--- src/rtl/jk_cmd_pkg.sv ---
// Shared command-bit layout, command word type and sequencer FSM encoding.
// No logic; no latency.
// No flow control.
package jk_cmd_pkg;

    localparam int CMD_SET = 3;
    localparam int CMD_RST = 2;
    localparam int CMD_J   = 1;
    localparam int CMD_K   = 0;

    typedef logic [3:0] cmd_t;

    typedef enum logic [1:0] {
        IDLE  = 2'd0,
        DRIVE = 2'd1,
        GAP   = 2'd2
    } state_t;

endpackage

--- src/rtl/btn_debounce.sv ---
// Synchronises one raw button, debounces it and emits a one-cycle press pulse on each debounced rise.
// Latency: 2 sync + DEBOUNCE_CYCLES cycles from raw edge to press.
// No backpressure: the press pulse is always produced.
module btn_debounce #(
    parameter int DEBOUNCE_CYCLES = 4
) (
    input  logic clk,
    input  logic reset,
    input  logic raw,
    output logic press
);

    localparam int CW = $clog2(DEBOUNCE_CYCLES + 1);

    logic          sync1;
    logic          sync2;
    logic          level;
    logic [CW-1:0] cnt;

    always_ff @(posedge clk or posedge reset) begin
        if (reset) begin
            sync1 <= 1'b0;
            sync2 <= 1'b0;
            level <= 1'b0;
            cnt   <= '0;
            press <= 1'b0;
        end else begin
            sync1 <= raw;
            sync2 <= sync1;
            press <= 1'b0;
            // Any sample matching the current level breaks the run and restarts the count.
            if (sync2 != level) begin
                if (cnt == CW'(DEBOUNCE_CYCLES - 1)) begin
                    level <= sync2;
                    cnt   <= '0;
                    press <= sync2;
                end else begin
                    cnt <= cnt + 1'b1;
                end
            end else begin
                cnt <= '0;
            end
        end
    end

endmodule

--- src/rtl/jk_cmd_sequencer.sv ---
// Turns four raw buttons into queued, fixed-length set/reset/J/K frames for a negedge JK stage.
// Latency: DEBOUNCE_CYCLES+4 cycles from raw rise to frame start when idle; frame period HOLD_CYCLES+1.
// Commands arriving on a full queue are dropped and flagged by sticky overflow.
module jk_cmd_sequencer
    import jk_cmd_pkg::*;
#(
    parameter int DEBOUNCE_CYCLES = 4,
    parameter int FIFO_DEPTH      = 4,
    parameter int HOLD_CYCLES     = 2
) (
    input  logic                          clk,
    input  logic                          reset,
    input  logic                          btn_j,
    input  logic                          btn_k,
    input  logic                          btn_set,
    input  logic                          btn_rst,
    input  logic                          clr_ovf,
    output logic                          jk_set,
    output logic                          jk_reset,
    output logic                          jk_j,
    output logic                          jk_k,
    output logic                          busy,
    output logic [$clog2(FIFO_DEPTH):0]   fifo_count,
    output logic                          overflow
);

    localparam int AW = $clog2(FIFO_DEPTH);
    localparam int CW = AW + 1;
    localparam int HW = $clog2(HOLD_CYCLES + 1);

    logic p_set, p_rst, p_j, p_k;
    cmd_t cmd;

    btn_debounce #(.DEBOUNCE_CYCLES(DEBOUNCE_CYCLES)) u_db_set (.clk(clk), .reset(reset), .raw(btn_set), .press(p_set));
    btn_debounce #(.DEBOUNCE_CYCLES(DEBOUNCE_CYCLES)) u_db_rst (.clk(clk), .reset(reset), .raw(btn_rst), .press(p_rst));
    btn_debounce #(.DEBOUNCE_CYCLES(DEBOUNCE_CYCLES)) u_db_j   (.clk(clk), .reset(reset), .raw(btn_j),   .press(p_j));
    btn_debounce #(.DEBOUNCE_CYCLES(DEBOUNCE_CYCLES)) u_db_k   (.clk(clk), .reset(reset), .raw(btn_k),   .press(p_k));

    // Presses landing in the same cycle merge into one queue entry.
    assign cmd = {p_set, p_rst, p_j, p_k};

    cmd_t          mem [FIFO_DEPTH];
    logic [AW-1:0] wr_ptr;
    logic [AW-1:0] rd_ptr;
    logic [CW-1:0] count;
    logic          pop;
    logic          push;
    logic          drop;

    assign push = (cmd != '0) && ((count < CW'(FIFO_DEPTH)) || pop);
    assign drop = (cmd != '0) && !push;

    always_ff @(posedge clk) begin
        if (push) begin
            mem[wr_ptr] <= cmd;
        end
    end

    always_ff @(posedge clk or posedge reset) begin
        if (reset) begin
            wr_ptr   <= '0;
            rd_ptr   <= '0;
            count    <= '0;
            overflow <= 1'b0;
        end else begin
            if (push) wr_ptr <= wr_ptr + 1'b1;
            if (pop)  rd_ptr <= rd_ptr + 1'b1;
            if (push && !pop)      count <= count + 1'b1;
            else if (pop && !push) count <= count - 1'b1;
            // A drop in the same cycle as a clear wins so no loss goes unreported.
            if (drop)         overflow <= 1'b1;
            else if (clr_ovf) overflow <= 1'b0;
        end
    end

    state_t        state, state_n;
    logic [HW-1:0] hold_cnt, hold_cnt_n;
    cmd_t          out_q, out_n;

    always_ff @(posedge clk or posedge reset) begin
        if (reset) begin
            state    <= IDLE;
            hold_cnt <= '0;
            out_q    <= '0;
        end else begin
            state    <= state_n;
            hold_cnt <= hold_cnt_n;
            out_q    <= out_n;
        end
    end

    always_comb begin
        state_n    = state;
        hold_cnt_n = hold_cnt;
        out_n      = out_q;
        pop        = 1'b0;
        unique case (state)
            IDLE, GAP: begin
                if (count != '0) begin
                    pop        = 1'b1;
                    out_n      = mem[rd_ptr];
                    hold_cnt_n = '0;
                    state_n    = DRIVE;
                end else begin
                    out_n   = '0;
                    state_n = IDLE;
                end
            end
            DRIVE: begin
                if (hold_cnt == HW'(HOLD_CYCLES - 1)) begin
                    out_n   = '0;
                    state_n = GAP;
                end else begin
                    hold_cnt_n = hold_cnt + 1'b1;
                end
            end
            default: begin
                out_n   = '0;
                state_n = IDLE;
            end
        endcase
    end

    assign jk_set     = out_q[CMD_SET];
    assign jk_reset   = out_q[CMD_RST];
    assign jk_j       = out_q[CMD_J];
    assign jk_k       = out_q[CMD_K];
    assign busy       = (state != IDLE);
    assign fifo_count = count;

endmodule
--- config.mk ---
export PLATFORM = asap7
export DESIGN_NAME = jk_cmd_sequencer
export DESIGN_NICKNAME = d
export VERILOG_FILES = /design/src/rtl/jk_cmd_pkg.sv /design/src/rtl/btn_debounce.sv /design/src/rtl/jk_cmd_sequencer.sv
export SDC_FILE = /design/constraint.sdc
export NUM_CORES = 1
export LEC_CHECK = 0
export BUFFER_PORTS_ARGS = -buffer_cell BUFx2_ASAP7_75t_R
export CAP_MARGIN = 20
export CORE_UTILIZATION = 45
export CORNER = WC
export DETAILED_ROUTE_END_ITERATION = 7
export GPL_TIMING_DRIVEN = 0
export SLEW_MARGIN = 20
export SYNTH_ARGS = -nofsm -noshare
export SYNTH_HDL_FRONTEND = slang
export SYNTH_SLANG_ARGS = --single-unit
--- constraint.sdc ---
# times in ps, capacitances in fF
create_clock -name clk -period 488 [get_ports clk]
set_clock_uncertainty 20 [all_clocks]
set_input_delay 24.4 -clock clk [delete_from_list [all_inputs] [get_ports clk]]
set_output_delay 24.4 -clock clk [all_outputs]
set_load 2 [all_outputs]
-- Word level (Yosys, flattened, before mapping)
Memory sizes are Yosys's and may differ from the RTL's.
Index checks and enable logic that the tools add are counted.
- $lt $le $gt $ge: 1
- reductions and logical operators: 20
- eq/ne operators: 14
- $add $sub $neg: 9
- mux-type cells: 33
- operator list (kind ; count):
    3-bit two-way mux ; 10
    3-bit by 1-bit adder with 3-bit output, second input constant ; 5
    1-bit two-way mux ; 15
    3-bit by 2-bit == test with 1-bit output, second input constant ; 4
    4-bit two-way mux ; 2
    2-bit case mux with 2 select lines ; 2
    4-bit case mux with 2 select lines ; 1
    2-bit AND reduction ; 4
    2-bit nonzero test ; 4
    2-bit by 1-bit adder with 2-bit output, second input constant ; 3
    2-bit two-way mux ; 3
    2-bit inequality test, second input constant ; 3
    2-bit by 1-bit == test with 1-bit output, second input constant ; 2
    1-bit logical AND ; 4
    1-bit inequality test ; 4
    4-bit nonzero test ; 1
    3-bit < comparator, second input constant ; 1
    3-bit AND reduction ; 1
    3-bit nonzero test ; 1
    3-bit by 1-bit subtractor with 3-bit output, second input constant ; 1
    2-bit == test, second input constant ; 1
    1-bit logical NOT ; 2
    2-bit logical NOT ; 1
    2-bit OR reduction ; 1
    1-bit logical OR ; 1
- memories kept: 1
- bits in writable memories: 16
- flip-flop bits (word level): 44
- memories (memory ; words ; width ; rd ports ; clocked after memory_dff ; write ports ; RTL line ; text):
    mem ; 4 ; 4 ; 1 ; 0 ; 1 ; jk_cmd_sequencer.sv:42 ; cmd_t mem [FIFO_DEPTH];

-- Longest topological paths before layout
- depth in word-level cells: 9
- depth in mapped cells: 7

-- Modules after synthesis
Synthesis repeated with hierarchy kept, for this count alone.
- cells, all modules: 256
- area, all modules: 39.206 µm²
- by module, submodules not included (module ; area each (µm²) ; cells an instance ; seq. area each (µm²) ; instances):
    jk_cmd_sequencer ; 22.526 ; 160 ; 10.731 ; 1
    btn_debounce ; 4.170 ; 24 ; 2.654 ; 4

-- Least setup slack after synthesis
OpenSTA, ideal clock, no wires.
- path kind: register -> register
- start point: register u_db_j.press
- end point: register count[1] (netlist: fifo_count[1])
- library setup time: 38.2 ps
- arrival: 377.4 ps
- setup slack: 52.4 ps
- clock period less this slack: 435.6 ps
- cell stages (with the launch flop): 8
- buffers on the path: 1
- cells stage by stage: DFFASRHQNx1 AND4x1 BUFx6f AOI211x1 INVx1 FAx1 OA21x2 AOI21x1
- word-level cells in the longest chain between the ends: 5
- elaborated cells between the ends (all ways): 7
- those cells by class: mux: 1; reduce/logical: 6
- RTL lines (what ; RTL line ; text):
    start: declaration ; btn_debounce.sv:10 ; output logic press
    start signal: assignment ; btn_debounce.sv:36 ; press <= sync2;
    4-bit nonzero test (*) ; jk_cmd_sequencer.sv:50 ; assign push = (cmd != '0) && ((count < CW'(FIFO_DEPTH)) || pop);
    1-bit logical AND (*) ; jk_cmd_sequencer.sv:50 ;
    1-bit logical NOT ; jk_cmd_sequencer.sv:69 ; else if (pop && !push) count <= count - 1'b1;
    1-bit logical AND ; jk_cmd_sequencer.sv:69 ;
    2-bit nonzero test (no source line) ; -- ;
    end signal: assignment ; jk_cmd_sequencer.sv:68 ; if (push && !pop) count <= count + 1'b1;
    end signal: assignment ; jk_cmd_sequencer.sv:69 ;
    end: declaration ; jk_cmd_sequencer.sv:45 ; logic [CW-1:0] count;
Mark *: on every way between the ends. The rest lies on a longest branch, timed or not.
A chain may end at the register's enable or synchronous reset.

-- Worst setup path in the final report
- start point: register u_db_set.press
- end point: register count[1] (netlist: fifo_count[1])
- word-level cells in the longest chain between the ends: 5
- elaborated cells between the ends (all ways): 7
- those cells by class: mux: 1; reduce/logical: 6
- RTL lines (what ; RTL line):
    start: declaration ; btn_debounce.sv:10
    start signal: assignment ; btn_debounce.sv:36
    4-bit nonzero test (*) ; jk_cmd_sequencer.sv:50
    1-bit logical AND (*) ; jk_cmd_sequencer.sv:50
    1-bit logical NOT ; jk_cmd_sequencer.sv:69
    1-bit logical AND ; jk_cmd_sequencer.sv:69
    2-bit nonzero test (no source line) ; --
Marked as above.

==> flow_summary_export.csv <==
group,metric,value,unit
synth,syn_area,39.1,µm²
pwr,p_leak,457,nW
worst_setup_path,crit_required,529,ps
sta,rsz0062_at_grt,"false",
cts,cts-root-buf,"BUFx2",
cells_and_area,most-common-layout-cells,"BUFx2 (64), DFFASRHQNx1 (44), TIEHIx1 (44)",
synth,yosys_warnings,1,
cts,cts_tree,"built",
worst_setup_path,arrival,497,ps
cts,clkTransAtPathRegs,48,ps
global_routing,grt_use_m3,11.8,%
sta,hold_violations,0,
flow_run,cap_viol_max_count,0,
worst_setup_path,crit_fanout,10,
routing,dr.pass1.iters,3,
cells_and_area,final_common_cell,"BUFx2",
global_routing,m4_usage,1.83,%
pwr,worst_ir_drop_vdd,2.79,mV
placed_design,portBuffers,15,
cts,cts_max_level,3,
sta,period_share,93.4,%
cells_and_area,fin_cells,420,
cts,cts_inserted_buffers,9,
global_routing,grt_max_degree,22,
sta,fin_crit,456,ps
floorplanning,die_w,11.3,µm
placed_design,gp_congestion,0.520,
placed_design,placed_cells,374,
routing,finalWirelength,568,µm
synth,avgSynthCellArea,0.159,µm²
cells_and_area,antennaDiodeCount,0,
sta,setup_viol,0,
cts,insertion_delay,92,ps
worst_hold_path,hold_path.class,"in2reg",
sta,hold-worst-slack,7.76,ps
global_routing,track_usage,6.09,%
cts,clk_path_buf_depth,2,
floorplanning,start_util,45.8,%
synth,synth-seq-cells,60,
routing,drc,0,
pwr,power_density,9650,nW/µm²
floorplanning,row_count,34,
cts,cts_resized,0,
worst_setup_path,r2r_slack,32,ps
floorplanning,fp.dieH,11.3,µm
cells_and_area,drive_above_1_share,38.6,%
routing,drt_iter0_markers,27,
cts,clkSinkCount,60,
cells_and_area,n_fill_cell,449,
sta,slew_headroom,73.3,%
floorplanning,core-area,85.3,µm²
worst_setup_path,cp-start-kind,"register",
sta,final_max_slew_viol_count,0,
global_routing,grt_pass1_wl,980,µm
run_status,status,"finished clean",
cells_and_area,syn_to_final_growth,23.7,%
floorplanning,ioPinCount,16,
global_routing,top_usage_layer,"M2",
sta,max_slew.worst_pin.slew,85.5,ps
synth,yosysTopAreaCellShare,42.7,%
floorplanning,dieArea,128,µm²
routing,drtAntennaViolNets,0,
routing,wire_per_inst,1.35,µm
placed_design,dpl.hpwl,414,µm
worst_setup_path,end_kind,"register",
global_routing,gr-total-overflow,0,
routing,dr_total_vias,2312,
sta,fmax,2.19,GHz
synth,yosys-top-cells-area,"DFFASRHQNx1 (43%), DFFHQNx1 (12%), AOI21x1 (6.6%)",
worst_setup_path,critPathKind,"reg2reg",
synth,yosys.area.top_type,"DFFASRHQNx1",
synth,yosysUniqueCellTypes,31,
global_routing,grt_pass1_vias,2251,
global_routing,m2_usage,13.6,%
sta,totalNegativeSetupSlack,0,ps
routing,avgViaCountPerCell,5.50,
synth,ys_seq_area_share,54.6,%
synth,syn_inst,246,
cells_and_area,nNetsFinal,355,
==> logic make-up (layout without fill, tap and decap cells) <==
family / after synthesis / after routing / share of synthesized area [%]
XOR/XNOR: 13 / 13 / 5.34
buffers and inverters: 50 / 113 / 7.09
AO/OA/AOI/OAI: 49 / 49 / 14.6
flip-flops: 60 / 60 / 54.6
other: 1 / 44 / 0.112
AND/OR/NAND/NOR: 72 / 72 / 17.7
adder cells (fa/ha/maj): 1 / 1 / 0.522
==> report_power, final <==
part           total (mW)  internal (mW)  switching (mW)
clock              0.0808         0.0431          0.0377
sequential          0.192          0.161          0.0310
combinational       0.194          0.106          0.0873
total               0.466          0.310           0.156
==> synth_stat cells <==
cell type    instances
AND2x2              23
AND3x1               7
AND3x2               1
AND4x1              10
AO21x1               4
AO221x1              1
AO32x1               1
AOI211x1             2
AOI21x1             22
BUFx2                7
BUFx3                4
BUFx6f               2
DFFASRHQNx1         44
DFFHQNx1            16
FAx1                 1
INVx1               37
NAND2x1             12
NAND3x2              1
NOR2x1               6
NOR2x2               3
OA211x2             11
OA21x2               4
OAI21x1              3
OAI22x1              1
OR2x2                2
OR3x1                2
OR3x2                1
OR4x1                4
TIEHIx1              1
XNOR2x2              5
XOR2x2               8
==> stage by stage <==
stage          setup WS (ps)  instance area [µm²]  total power [mW]  utilization, %
2_1_floorplan           52.4                 41.0             0.359               -
4_1_cts                 9.23                 47.9             0.469            56.2
6_report                32.1                 48.3             0.466            56.7
3_5_place_dp            13.9                 44.5             0.387            52.2
3_3_place_gp            24.8                 44.0             0.384            51.6
5_1_grt                 13.1                 48.3             0.485            56.7
==> sequential cells by signal (all words and copies together) (netlist names), 2 cells and up <==
name / flops
rd_ptr: 2
u_db_k.cnt: 3
mem: 16
wr_ptr: 2
fifo_count: 3
u_db_j.cnt: 3
hold_cnt: 2
out_q: 4
u_db_rst.cnt: 3
state: 2
u_db_set.cnt: 3
==> cell type report <==
class	instances	area (µm²)	area share (%)
clock buffers	16	1.63	3.38
repair buffers	47	3.75	7.75
well taps	68	1.98	4.10
multi-input cells	135	14.9	30.9
flip-flops and latches	60	21.3	44.1
tie cells	44	1.92	3.98
plain buffers	13	1.15	2.38
inverters	37	1.65	3.41
==> final timing paths <==
| kind | startpoint | to | cells after the start |
|---|---|---|---|
| setup / recovery | u_db_set.press$_DFF_PP0_ | fifo_count[1]$_DFFE_PP0P_ | 7 |
| setup reg to reg | u_db_set.press$_DFF_PP0_ | fifo_count[1]$_DFFE_PP0P_ | 7 |
| max in group asynchronous | reset | u_db_j.press$_DFF_PP0_ | 6 |
| hold reg to reg | u_db_set.sync1$_DFF_PP0_ | u_db_set.sync2$_DFF_PP0_ | 1 |
| hold / removal | clr_ovf | overflow$_DFFE_PP0P_ | 6 |
| min in group asynchronous | reset | u_db_j.sync2$_DFF_PP0_ | 6 |
==> layer usage <==
metal  routed length (µm)  vias to the layer above
M3                    289                       73
M5                     15                        0
M2                    228                     1269
M6                      0                        0
M4                     34                       18
M1                      -                      952
M7                      0                        -
==> worst max-delay path, stage by stage, from the launching register on <==
cell and delay, ps:
DFFASRHQNx1 115, AND4x1 66, BUFx6f 39, AOI211x1 28
INVx1 34, FAx1 66, OA21x2 37, AOI21x1 20
==> what timing repair did <==
item / 4_1_cts / 5_1_grt
endpoints found under the setup margin: 0 / 1
setup buffers: 0 / 6
endpoints found under the hold margin: 49 / 0
hold buffers: 24 / 0
Note: power is estimated with default switching activity, not from simulation.
